**src/rtl/irr_priority_resolver.sv**
```systemverilog
// irr_priority_resolver: PIC interrupt-request front end.
// Synchronises IR7..IR0, holds the IRR, applies the mask, resolves the
// highest-priority unmasked request under a rotatable base against the
// current in-service bits, and runs the INT/INTA handshake with the CPU.
module irr_priority_resolver #(
    parameter int SYNC_STAGES = 2
) (
    input  logic       i_clk,
    input  logic       i_reset,
    input  logic [7:0] i_ir,
    input  logic       i_ltim,
    input  logic [7:0] i_imr,
    input  logic [7:0] i_isr_cur,
    input  logic       i_prio_load,
    input  logic [2:0] i_prio_base,
    input  logic       i_inta_pulse,
    output logic       o_int_out,
    output logic [7:0] o_isr_set,
    output logic [2:0] o_n,
    output logic [7:0] o_irr,
    output logic [2:0] o_vec_level,
    output logic       o_ack_done
);

    localparam logic [1:0] ST_IDLE = 2'd0;
    localparam logic [1:0] ST_REQ  = 2'd1;
    localparam logic [1:0] ST_ACK1 = 2'd2;

    logic [SYNC_STAGES-1:0][7:0] r_sync;
    logic [7:0]  r_irr;
    logic [7:0]  r_arm;
    logic [2:0]  r_base;
    logic [1:0]  r_state;
    logic        r_int_out;
    logic [7:0]  r_isr_set;
    logic [2:0]  r_vec_level;
    logic        r_ack_done;

    logic [7:0]  w_ir_s;
    logic [7:0]  w_masked;
    logic [15:0] w_masked_dbl;
    logic [15:0] w_isr_dbl;
    logic [7:0]  w_masked_rot;
    logic [7:0]  w_isr_rot;
    logic [2:0]  w_cand_rank;
    logic        w_cand_valid;
    logic [2:0]  w_cand;
    logic [2:0]  w_isr_rank;
    logic        w_isr_any;
    logic        w_req_valid;
    logic [1:0]  w_state_d;
    logic        w_grant;
    logic        w_spurious;
    logic        w_ack;
    logic [7:0]  w_grant_mask;
    logic [7:0]  w_irr_d;

    // Input synchroniser; deliberately not reset so that lines already high
    // during reset appear high (not low) afterwards and cannot arm an edge.
    always_ff @(posedge i_clk) begin
        r_sync <= {r_sync[SYNC_STAGES-2:0], i_ir};
    end

    assign w_ir_s = r_sync[SYNC_STAGES-1];

    // Rotate request and in-service vectors so that bit j holds rank j.
    always_comb begin
        w_masked     = r_irr & ~i_imr;
        w_masked_dbl = {w_masked, w_masked} >> r_base;
        w_isr_dbl    = {i_isr_cur, i_isr_cur} >> r_base;
        w_masked_rot = w_masked_dbl[7:0];
        w_isr_rot    = w_isr_dbl[7:0];
    end

    // Lowest-rank set bit of each rotated vector (downward scan keeps the lowest).
    always_comb begin
        w_cand_rank  = 3'd0;
        w_cand_valid = 1'b0;
        w_isr_rank   = 3'd0;
        w_isr_any    = 1'b0;
        for (int j = 7; j >= 0; j--) begin
            if (w_masked_rot[j]) begin
                w_cand_rank  = 3'(j);
                w_cand_valid = 1'b1;
            end
            if (w_isr_rot[j]) begin
                w_isr_rank = 3'(j);
                w_isr_any  = 1'b1;
            end
        end
    end

    assign w_cand      = w_cand_rank + r_base;
    assign w_req_valid = w_cand_valid && (!w_isr_any || (w_cand_rank < w_isr_rank));

    // Handshake next-state and grant decode.
    always_comb begin
        w_state_d  = r_state;
        w_grant    = 1'b0;
        w_spurious = 1'b0;
        w_ack      = 1'b0;
        case (r_state)
            ST_IDLE: begin
                if (w_req_valid) w_state_d = ST_REQ;
            end
            ST_REQ: begin
                if (i_inta_pulse) begin
                    w_state_d  = ST_ACK1;
                    w_grant    = w_req_valid;
                    w_spurious = !w_req_valid;
                end else if (!w_req_valid) begin
                    w_state_d = ST_IDLE;
                end
            end
            ST_ACK1: begin
                if (i_inta_pulse) begin
                    w_state_d = ST_IDLE;
                    w_ack     = 1'b1;
                end
            end
            default: w_state_d = ST_IDLE;
        endcase
    end

    // IRR next value: edge mode latches an armed rising line, level mode follows.
    always_comb begin
        w_grant_mask = w_grant ? (8'b1 << w_cand) : 8'b0;
        if (i_ltim) begin
            w_irr_d = w_ir_s & ~w_grant_mask;
        end else begin
            w_irr_d = (r_irr | (w_ir_s & r_arm)) & w_ir_s & ~w_grant_mask;
        end
    end

    // State and output registers.
    always_ff @(posedge i_clk) begin
        if (i_reset) begin
            r_irr       <= 8'b0;
            r_arm       <= 8'b0;
            r_base      <= 3'd0;
            r_state     <= ST_IDLE;
            r_int_out   <= 1'b0;
            r_isr_set   <= 8'b0;
            r_vec_level <= 3'd0;
            r_ack_done  <= 1'b0;
        end else begin
            r_irr      <= w_irr_d;
            r_arm      <= ~w_ir_s;
            r_state    <= w_state_d;
            r_int_out  <= (w_state_d == ST_REQ);
            r_isr_set  <= w_grant_mask;
            r_ack_done <= w_ack;
            if (i_prio_load) r_base <= i_prio_base;
            if (w_grant) begin
                r_vec_level <= w_cand;
            end else if (w_spurious) begin
                r_vec_level <= 3'd7;
            end
        end
    end

    assign o_int_out   = r_int_out;
    assign o_isr_set   = r_isr_set;
    assign o_n         = r_base;
    assign o_irr       = r_irr;
    assign o_vec_level = r_vec_level;
    assign o_ack_done  = r_ack_done;

endmodule

```
**config.mk**
```make
export PLATFORM = asap7
export DESIGN_NAME = irr_priority_resolver
export DESIGN_NICKNAME = d
export VERILOG_FILES = /design/src/rtl/irr_priority_resolver.sv
export SDC_FILE = /design/constraint.sdc
export NUM_CORES = 1
export LEC_CHECK = 0
export BUFFER_PORTS_ARGS = -buffer_cell BUFx2_ASAP7_75t_R
export CAP_MARGIN = 25
export CORE_AREA = 1 1 14.3 14.5
export CORNER = WC
export DETAILED_ROUTE_END_ITERATION = 8
export DIE_AREA = 0 0 15.3 15.5
export GPL_TIMING_DRIVEN = 0
export HOLD_SLACK_MARGIN = 6.0
export PLACE_DENSITY = 0.55
export REMOVE_ABC_BUFFERS = 1
export SYNTH_ARGS = -nofsm -noshare
export SYNTH_HDL_FRONTEND = slang
export SYNTH_SLANG_ARGS = --single-unit
```
**constraint.sdc**
```tcl
# times in ps, capacitances in fF
create_clock -name i_clk -period 680 [get_ports i_clk]
set_input_delay 102 -clock i_clk [delete_from_list [all_inputs] [get_ports i_clk]]
set_output_delay 102 -clock i_clk [all_outputs]
set_load 2 [all_outputs]
```
# --- Yosys cells after proc, flatten, opt, wreduce, memory -nomap -nowiden ---
# Index checks and enable logic that the tools add are counted.
word_totals:
  ff_bits: 50
  latch_bits: 0
  ram_bits: 0
  romBits: 0
  input_bits: 32
  out_inout_bits: 24
  wordCells: 81
  mem_count: 0
classes:
  addsub: 1
  multipliers: 0
  div_mod_pow: 0
  order_cmp: 1
  eq_ne: 3
  n_shift: 3
  muxes: 46
  bitwise: 10
  reduce_logical: 7
op_table:
  columns: ["cell", "n"]
  rows:
  - ["3-bit two-way mux", 18]
  - ["8-bit bitwise AND", 5]
  - ["16-bit by 3-bit right shift with 8-bit output", 2]
  - ["8-bit NOT", 3]
  - ["1-bit two-way mux", 21]
  - ["8-bit two-way mux", 2]
  - ["2-bit two-way mux", 4]
  - ["8-bit OR", 1]
  - ["1-bit by 3-bit << shifter with 8-bit output (first input constant)", 1]
  - ["2-bit case mux with 3 select lines", 1]
  - ["2-bit by 1-bit equality test with 1-bit output (second input constant)", 2]
  - ["3-bit adder", 1]
  - ["3-bit < comparator", 1]
  - ["2-bit equality test (second input constant)", 1]
  - ["1-bit logical NOT", 2]
  - ["2-bit logical NOT", 1]
  - ["2-bit nonzero test", 1]
  - ["2-bit OR reduction", 1]
  - ["1-bit logical AND", 1]
  - ["1-bit logical OR", 1]
  - ["1-bit NOT", 1]

# --- Longest topological paths before layout ---
# Gate-level depths: netlist (run 1).
depth:
  ltp_word: 20
  ltp_mapped: 15
  mapped_depth_nobuf: 13

# --- Least setup slack after synthesis (run 1) ---
# No wires, ideal clock.
synth_timing:
  kind: "register to register"
  from: "reg r_base[1] (netlist: o_n[1])"
  to: "reg r_isr_set[5] (netlist: o_isr_set[5])"
  setup_time_ps: 29.1
  arrival_ps: 714.9
  required_time_ps: 650.9
  path_slack_ps: -63.9
  stages_incl_launch_ff: 16
  path_buffers: 2
  period_less_slack_ps: 743.9
  path_cell_list: "DFFHQNx1 -> BUFx3 -> BUFx3 -> OR4x1 -> OA21x2 -> AO31x2 -> AND4x1 -> AO221x1 -> AO21x1 -> OR2x2 -> FAx1 -> XNOR2x2 -> XNOR2x2 -> OR4x1 -> INVx1 -> AND3x2"
synth_via:
  elab_chain_cells: 15
  word_cells_on_any_way: 43
  cone_classes: "add/sub: 1; order compare: 1; shift: 3; mux: 35; reduce/logical: 3"
synth_lines:
  columns: ["element", "line", "rtl"]
  rows:
  - ["start: declaration", "32", "logic [2:0] r_base;"]
  - ["start signal: assignment", "153", "if (i_prio_load) r_base <= i_prio_base;"]
  - ["16-bit by 3-bit right shift with 8-bit output, on equally long branches", "69, 70", null]
  - ["3-bit two-way mux (tied with other cells) (8 in series)", "82", "if (w_masked_rot[j]) begin"]
  - ["3-bit < comparator / 1-bit logical NOT (equally long branches)", "94", "assign w_req_valid = w_cand_valid && (!w_isr_any || (w_cand_rank < w_isr_rank));"]
  - ["1-bit logical OR", "94", null]
  - ["1-bit logical AND", "94", null]
  - ["1-bit two-way mux", "107", "if (i_inta_pulse) begin"]
  - ["1-bit two-way mux", "102", "case (r_state)"]
  - ["8-bit two-way mux *", "127", "w_grant_mask = w_grant ? (8'b1 << w_cand) : 8'b0;"]
  - ["end signal: assignment", "151", "r_isr_set <= w_grant_mask;"]
  - ["end: declaration", "35", "logic [7:0] r_isr_set;"]
# Mark *: on every way between the ends. The rest lies on a longest branch, timed or not.
# A chain may end at the register's enable or synchronous reset.

# --- Worst setup path after layout (run 1) ---
# Ends and elaborated chain as after synthesis.

==> flow_summary.toml, run 1 <==
[run_status]
status = "finished, violations left"
violations = "negative setup slack"

[timing]
worstMarginPinSlew_ps = 178
layout_min_cycle_time_ps = 749
timing.hold.ws_ps = 15.0
hold_viol = 0
skew_ps = 5.69
setup_viol = 18
setup_ws_ps = -68.7
drv_slew = 0
rsz0062_at_grt = "yes"
maxSlewHeadroom_pct = 44.5
finalCritPeriodShare_pct = 110
max_freq_mhz = 1340

[clocking]
clk_pin_slew_worst_paths_ps = 41
cts_tree = "built"
cts_max_path_buffers = 2
root_buffer = "BUFx4"
insertion_delay_ps = 84
cts_buffers = 5
hold_buffers = 0
cts.sinks = 49
cts-htree-levels = 2

[route]
drt.antenna.violating_nets = 0
viasPerCell = 6.15
drc = 0
vias = 3131
finalWirelength_um = 912
drt-initial-drc-count = 48
wl_per_cell_um = 1.79
dr.pass1.iters = 4

[pwr]
power_density_mw_per_mm2 = 3450
ir_drop_mv = 0.941
p_leak_uw = 0.622

[run]
drv_cap = 0

[die]
die_h_um = 15.5
rows = 49
die_width_um = 15.3
die_area_um2 = 237
io_pins = 56
start_util_pct = 24.7
core_area_um2 = 175

[synthesis]
synthAdderAreaFrac_pct = 0.473
synthArstFlopShare_pct = 0
ys_seq_area_share_pct = 33.1
ys_types = 36
synth_warnings = 1
syn_inst = 346
synth_comb_area_leader = "simple AND/OR/NAND/NOR gates"
ys_seq_elements = 49
synth-main-ff-cell = "DFFHQNx1"
yosys.area_share.xor_xnor_pct = 2.23
synth-simple-area-share_pct = 28.5
synth.avg_cell_area_um2 = 0.125
syn_area_um2 = 43.2
synth_compound_area_share_pct = 26.3

[place]
place.port_buffers = 55
gp_congestion = 0.545
place_hpwl_um = 675
place_inst = 479

[final_layout]
areaGrowthSynthToFinish_pct = 20.3
nNetsFinal = 443
final_common_cell = "BUFx2"
num_antenna_cells = 0
n_fill_cell = 834
layout_common_cells = "BUFx2, DFFHQNx1, INVx1"
final_cells = 509
drive_above_1_share_pct = 45.0

[grt]
grt_pass1_vias = 2983
grt_max_degree = 27
grt_pass1_wl_um = 1440
grt_overflow = 0
track_usage_pct = 4.73

[setup_path]
critPathRequiredTime_ps = 746
cp.arrival_ps = 814
slowest_stage = "DFFHQNx2"
cp-end-kind = "register"
crit_path_cell_trace = "BUFx6f -> OR4x1 -> OA31x2 -> AO31x2 -> AO221x1 -> AO221x1 -> AO21x2 -> OR2x2 -> FAx1 -> XNOR2x2 -> XNOR2x2 -> OR4x1 -> INVx1 -> AND3x2"
cpPeakStageDelay_ps = 115
crit_path_start_kind = "register"
worst-path-max-fanout = 4
critPathKind = "register to register"

[hold_path]
hold_path.class = "primary input to register"
-- repair_timing --
action                                  in CTS  in global routing
endpoints found under the setup margin      20                 19
resized for setup                           20                  3
gates cloned                                 2                  1
hold endpoints to repair                     0                  0
setup buffers                               15                  4
pin swaps                                   10                  8
-- worst max-delay path: cells and delay by family, from the launching register on --
family / cells / cell delay (ps)
xor gates and xnor gates: 2 / 112
adders and majority gates: 1 / 38
buffers and inverters: 2 / 60
AOI/OAI and AO/OA: 5 / 211
DFF: 1 / 115
and+or+nand+nor: 4 / 193
-- Yosys cell counts (2+ instances only) --
master    number  area share (%)
OA21x2        10             2.4
NAND3x1        2            0.74
AO221x1        3             1.0
AND4x1         9             2.1
OR2x2          9             1.8
AO31x2         8             4.3
DFFHQNx1      49              33
OR3x1         28             5.7
AOI221x1       2            0.95
AND2x2        29             5.9
BUFx2         12             2.0
OAI21x1        3            0.81
NAND2x1       19             3.9
NOR2x1        11             2.2
BUFx3          4            0.81
AND3x1        18             3.6
OA31x2         3             1.5
OA211x2       21             5.7
AO21x1        17             3.4
AOI21x1       16             4.3
OR4x1          8             1.9
INVx1         45             4.6
XNOR2x2        5             1.9
BUFx6f         3             1.0
-- cell type report --
cell class | instances | area, um2 | area share (%)
multi-input cells | 231 | 25.3 | 48.7
clock buffers | 8 | 0.991 | 1.91
inverters | 46 | 2.11 | 4.07
flip-flops and latches | 49 | 14.3 | 27.6
well taps | 98 | 2.86 | 5.51
repair buffers | 77 | 6.34 | 12.2
-- registers in the layout (all words and copies together), names as in the netlist --
signal       flops
w_ir_s           8
o_n              3
o_ack_done       1
o_isr_set        8
o_irr            8
r_state          2
o_vec_level      3
r_arm            8
r_sync           8
-- power breakdown --
part / internal (uW) / switching (uW)
clock network: 21.2 / 20.6
registers: 69.7 / 2.44
logic: 31.5 / 33.0
-- path summary, 6_finish.rpt --
kind	startpoint	endpoint	slack (ps)	cells after the start
max reg2reg	o_n[1]	o_isr_set[5]	-69	14
max	o_n[1]	o_isr_set[5]	-69	14
min reg2reg	r_sync[5]	w_ir_s[5]	60	1
min	i_ir[4]	r_sync[4]	15	1
-- metrics by stage --
step	setup TNS, ps	total power [uW]	instance area, um2	setup WS [ps]	util, %
finish	-955	179	51.9	-68.7	29.7
global route	-1282	185	51.9	-87.9	29.7
CTS	-876	178	51.5	-68.7	29.4
detailed placement	-6113	131	48.3	-339	27.6
global placement	-6418	130	48.0	-353	27.4
floorplan	-4440	120	41.1	-261	-
-- layer usage --
layer | wire, um | vias up | share of wire, % | GRT usage [%]
M7 | 0 | - | 0 | 0
M6 | 0 | 0 | 0 | 0
M3 | 447 | 131 | 49 | 9.57
M4 | 68 | 37 | 7.5 | 1.91
M1 | - | 1320 | - | -
M2 | 364 | 1643 | 40 | 10.3
M5 | 31 | 0 | 3.4 | 1.20
-- cell families after synthesis --
group,Yosys count
XOR/XNOR,6
adder cells (fa/ha/maj),1
buffers and inverters,67
AO/OA/AOI/OAI,88
AND/OR/NAND/NOR,135
flip-flops,49
(Power assumes the default switching activity.)
==> inputs of run 2 (changes only) <==
- CORE_AREA: 1 1 14.3 14.5 -> 1.2 1.2 10.5 10.7
- DIE_AREA: 0 0 15.3 15.5 -> 0 0 11.7 11.9
- PLACE_DENSITY: 0.55 -> 0.87
- REMOVE_ABC_BUFFERS: 1 -> unset
==> flow_summary.toml, run 2 (same netlist as run 1, synthesis figures left out) <==
[timing]
maxSlewHeadroom_pct = 66.0
setup_viol = 19
timing.setup.tns_ps = -1118
skew_ps = 9.42
setup_ws_ps = -81.7
rsz0062_at_grt = "yes"
worstMarginPinSlew_ps = 109
max_freq_mhz = 1310
drv_slew = 0
hold_viol = 0
finalCritPeriodShare_pct = 112
layout_min_cycle_time_ps = 762

[clocking]
insertion_delay_ps = 86
cts_buffers = 5
root_buffer = "BUFx2"
cts_tree = "built"
cts-htree-levels = 2
cts_max_path_buffers = 2
cts.sinks = 49
clk_pin_slew_worst_paths_ps = 72

[final_layout]
num_antenna_cells = 0
nNetsFinal = 465
layout_common_cells = "BUFx2, DFFHQNx1, INVx1"
design_area_um2 = 52.2
final_cells = 501
final_common_cell = "BUFx2"
areaGrowthSynthToFinish_pct = 20.9
drive_above_1_share_pct = 46.7

[setup_path]
critPathKind = "register to register"
cpPeakStageDelay_ps = 124
cp-end-kind = "register"
crit_buf_inv = 2
worst-path-max-fanout = 5
crit_family = "compound AO/OA/AOI/OAI gates"
critPathRequiredTime_ps = 745
slowest_stage = "DFFHQNx1"
crit_path_cell_trace = "BUFx6f -> OR4x1 -> OA31x2 -> AO31x2 -> AO221x1 -> AO221x1 -> AO21x2 -> OR2x2 -> FAx1 -> XNOR2x2 -> XNOR2x2 -> OR4x1 -> INVx1 -> AND3x2"
cp.arrival_ps = 827
crit_path_start_kind = "register"

[die]
start_util_pct = 50.9
die_area_um2 = 139
die_width_um = 11.7
die_h_um = 11.9
io_pins = 56
rows = 34
core_area_um2 = 84.8

[route]
wl_m4_um = 104
viasPerCell = 6.73
wl_per_cell_um = 1.82
wl_m2_um = 313
drc = 0
drt.antenna.violating_nets = 0
dr.pass1.iters = 4
finalWirelength_um = 912
m3_wirelength_um = 464
drt-initial-drc-count = 82
vias = 3370

[grt]
grt_pass1_wl_um = 1490
grt_pass1_vias = 3284
grt_max_degree = 17
track_usage_pct = 8.08
grt_overflow = 0

[pwr]
power_density_mw_per_mm2 = 3270
internal_power_uw = 112
p_clk_share_pct = 18.8
swShare_pct = 34.0
p_leak_uw = 0.633
ir_drop_mv = 1.31
p_sw_uw = 58.0
p_seq_share_pct = 42.2
pwr-share-comb_pct = 39.0

[run_status]
violations = "negative setup slack"
status = "finished, violations left"

[place]
place_inst = 469
gp_congestion = 0.548
place_hpwl_um = 707
place.port_buffers = 55
placed_area_um2 = 49.3

[hold_path]
hold_path.class = "primary input to register"

[synthesis]
synth_nets = 379

[run]
drv_cap = 0
run 2: cell count changes in the layout (fill, tap and decap cells not counted), moves of 2 or more:
cell | previous run | this run
INVx2 | 0 | 2
DFFHQNx2 | 3 | 0
BUFx10 | 2 | 0
BUFx4f | 0 | 2
DFFHQNx1 | 46 | 49
BUFx2 | 65 | 93
BUFx4 | 6 | 0
BUFx6f | 6 | 4
run 2: what timing repair did:
action / CTS / global route
setup endpoints to repair: 19 / 19
gates cloned: 1 / 0
gates resized for setup: 6 / 0
hold buffers: 8 / 0
hold endpoints to repair: 8 / 0
pin swaps: 18 / 11
setup buffers: 12 / 4
run 2: power by group through the flow:
stage / Combinational, uW / Sequential, uW / Clock [uW]
6_report: 66.6 / 72.0 / 32.1
5_1_grt: 69.4 / 72.3 / 34.3
4_1_cts: 65.7 / 72.0 / 32.2
3_5_place_dp: 62.0 / 74.6 / 0
3_3_place_gp: 61.2 / 74.5 / 0
2_1_floorplan: 52.1 / 74.1 / 0
run 2: per-layer routing:
metal	track usage [%]	vias up	share of wire (%)
M5	2.06	0	3.2
M3	17.5	230	51
M7	0	-	0
M1	-	1360	-
M4	2.71	32	11
M6	0	0	0
M2	16.7	1748	34
run 2: layout make-up:
cell class              instances  area, um2
well taps                      68       1.98
flip-flops and latches         49       14.3
repair buffers                 80       5.89
plain buffers                  20       2.01
fillers                       455       32.6
multi-input cells             230       25.1
clock buffers                   6      0.481
inverters                      46       2.04
clock inverters                 2      0.423
run 2: worst paths after layout:
check                 start           end  slack (ps)  depth (start not counted)
setup / recovery     o_n[0]  o_isr_set[5]         -82                         14
hold / removal      i_ir[7]     r_sync[7]          31                          2
setup reg to reg     o_n[0]  o_isr_set[5]         -82                         14
hold reg to reg   r_sync[0]     w_ir_s[0]          61                          1
run 2: through the flow:
step	total power, uW	setup slack, ps	hold slack, ps	util, %
6_report	171	-81.7	31.1	61.6
4_1_cts	170	-77.5	29.2	61.2
3_5_place_dp	137	-113	63.2	58.2
5_1_grt	176	-100	21.8	61.6
3_3_place_gp	136	-108	62.9	58.2
2_1_floorplan	126	-52.3	62.6	-
==> inputs of run 3 (changes only) <==
- CELL_PAD_IN_SITES_DETAIL_PLACEMENT: unset -> 0
- CELL_PAD_IN_SITES_GLOBAL_PLACEMENT: unset -> 1
- CORE_AREA: 1.2 1.2 10.5 10.7 -> 1.2 1.2 11.7 11.9
- DIE_AREA: 0 0 11.7 11.9 -> 0 0 12.9 13.1
==> flow_summary.toml, run 3 (same netlist as run 1, synthesis figures left out) <==
[timing]
drv_slew = 0
layout_min_cycle_time_ps = 748
setup_ws_ps = -67.8
maxSlewHeadroom_pct = 64.8
hold_viol = 0
rsz0062_at_grt = "yes"
max_freq_mhz = 1340
setup_viol = 19
skew_ps = 10.5
worstMarginPinSlew_ps = 113
finalCritPeriodShare_pct = 110

[setup_path]
critPathRequiredTime_ps = 744
cp-end-kind = "register"
crit_path_start_kind = "register"
crit_path_cell_trace = "BUFx6f -> OR4x1 -> OA31x2 -> AO31x2 -> AO221x1 -> AO221x1 -> AO21x2 -> OR2x2 -> FAx1 -> XNOR2x2 -> XNOR2x2 -> OR4x1 -> INVx1 -> AND3x2"
critPathKind = "register to register"
crit_buf_inv = 2
crit_family = "compound AO/OA/AOI/OAI gates"
cp.arrival_ps = 811
worst-path-max-fanout = 5
slowest_stage = "DFFHQNx1"
cpPeakStageDelay_ps = 119

[clocking]
cts-htree-levels = 2
insertion_delay_ps = 84
clk_pin_slew_worst_paths_ps = 70
cts.sinks = 49
cts_buffers = 5
root_buffer = "BUFx2"
cts_max_path_buffers = 2
cts_tree = "built"

[final_layout]
areaGrowthSynthToFinish_pct = 19.9
final_cells = 505
final_common_cell = "BUFx2"
seqCellArea_um2 = 14.3
drive_above_1_share_pct = 45.7
n_fill_cell = 548
num_antenna_cells = 0
multi_input_area_um2 = 25.0
nNetsFinal = 460
post-route-util_pct = 47.2
layout_common_cells = "BUFx2, DFFHQNx1, INVx1"

[route]
finalWirelength_um = 883
dr.pass1.iters = 3
vias = 3271
m3_wirelength_um = 416
wl_m4_um = 84
drc = 0
drt-initial-drc-count = 62
wl_per_cell_um = 1.75
viasPerCell = 6.48
drt.antenna.violating_nets = 0
wl_m2_um = 353

[run_status]
violations = "negative setup slack"
status = "finished, violations left"

[grt]
grt_overflow = 0
grt_pass1_vias = 3126
grt_pass1_wl_um = 1440
grt_max_degree = 16
track_usage_pct = 6.47

[place]
place_ws_ps = -116
place_hpwl_um = 695
place_inst = 479
place.port_buffers = 55
gp_congestion = 0.557

[pwr]
p_leak_uw = 0.626
power_density_mw_per_mm2 = 3210
ir_drop_mv = 1.31
power.total_uw = 166

[run]
drv_cap = 0

[die]
die_h_um = 13.1
io_pins = 56
start_util_pct = 39.3
rows = 39
die_width_um = 12.9
die_area_um2 = 169
core_area_um2 = 110

[synthesis]
synth_nets = 379

[hold_path]
hold_path.class = "primary input to register"
-- run 3: metal layers --
layer	share of wire [%]	global-route usage, %	up-vias
M2	40	14.7	1737
M6	0	0	0
M5	3.2	1.51	0
M1	-	-	1349
M3	47	12.8	158
M7	0	0	-
M4	9.5	2.48	27
-- run 3: worst reg2reg max path, stage by stage, from the launching register on --
cell,delay (ps)
DFFHQNx1,119
BUFx6f,45
OR4x1,50
OA31x2,49
AO31x2,35
AO221x1,42
AO221x1,44
AO21x2,39
OR2x2,39
FAx1,37
XNOR2x2,68
XNOR2x2,45
OR4x1,53
INVx1,19
AND3x2,42
-- run 3: power breakdown --
| part | internal [uW] | leakage (uW) | switching (uW) |
|---|---|---|---|
| clock network | 7.45 | 0.00790 | 21.0 |
| logic | 32.4 | 0.478 | 32.8 |
| registers | 69.6 | 0.140 | 2.23 |
| total | 109 | 0.626 | 56.0 |
-- run 3: cell type report --
type,count,share of cell area [%]
Multi-Input combinational cell,230,48.3
Timing Repair Buffer,75,10.7
Clock buffer,5,0.704
Sequential cell,49,27.6
Tap cell,78,4.40
Buffer,20,3.94
Clock inverter,2,0.366
Inverter,46,3.94
-- run 3: stage by stage --
step	TNS, ps	instance area, um2	hold slack, ps
after global placement	-1562	49.6	63.0
after global routing	-1345	51.7	24.6
after floorplan	-457	43.3	62.6
after CTS	-943	51.6	6.03
after detailed placement	-1535	49.6	63.0
final	-985	51.7	32.9
-- run 3: path summary, 6_finish.rpt --
kind,start,endpoint,slack (ps),cells after the start
worst max-delay path,o_n[0],o_isr_set[5],-68,14
worst min-delay path,i_ir[3],r_sync[3],33,2
worst max register to register,o_n[0],o_isr_set[5],-68,14
worst min register to register,r_sync[1],w_ir_s[1],61,1
-- run 3: what timing repair did --
| action | 4_1_cts | 5_1_grt |
|---|---|---|
| cloned | 1 | 0 |
| pin swaps | 18 | 7 |
| setup buffers | 11 | 0 |
| endpoints found under the hold margin | 6 | 2 |
| gates resized for setup | 7 | 2 |
| setup endpoints to repair | 19 | 19 |
| hold buffers | 6 | 2 |
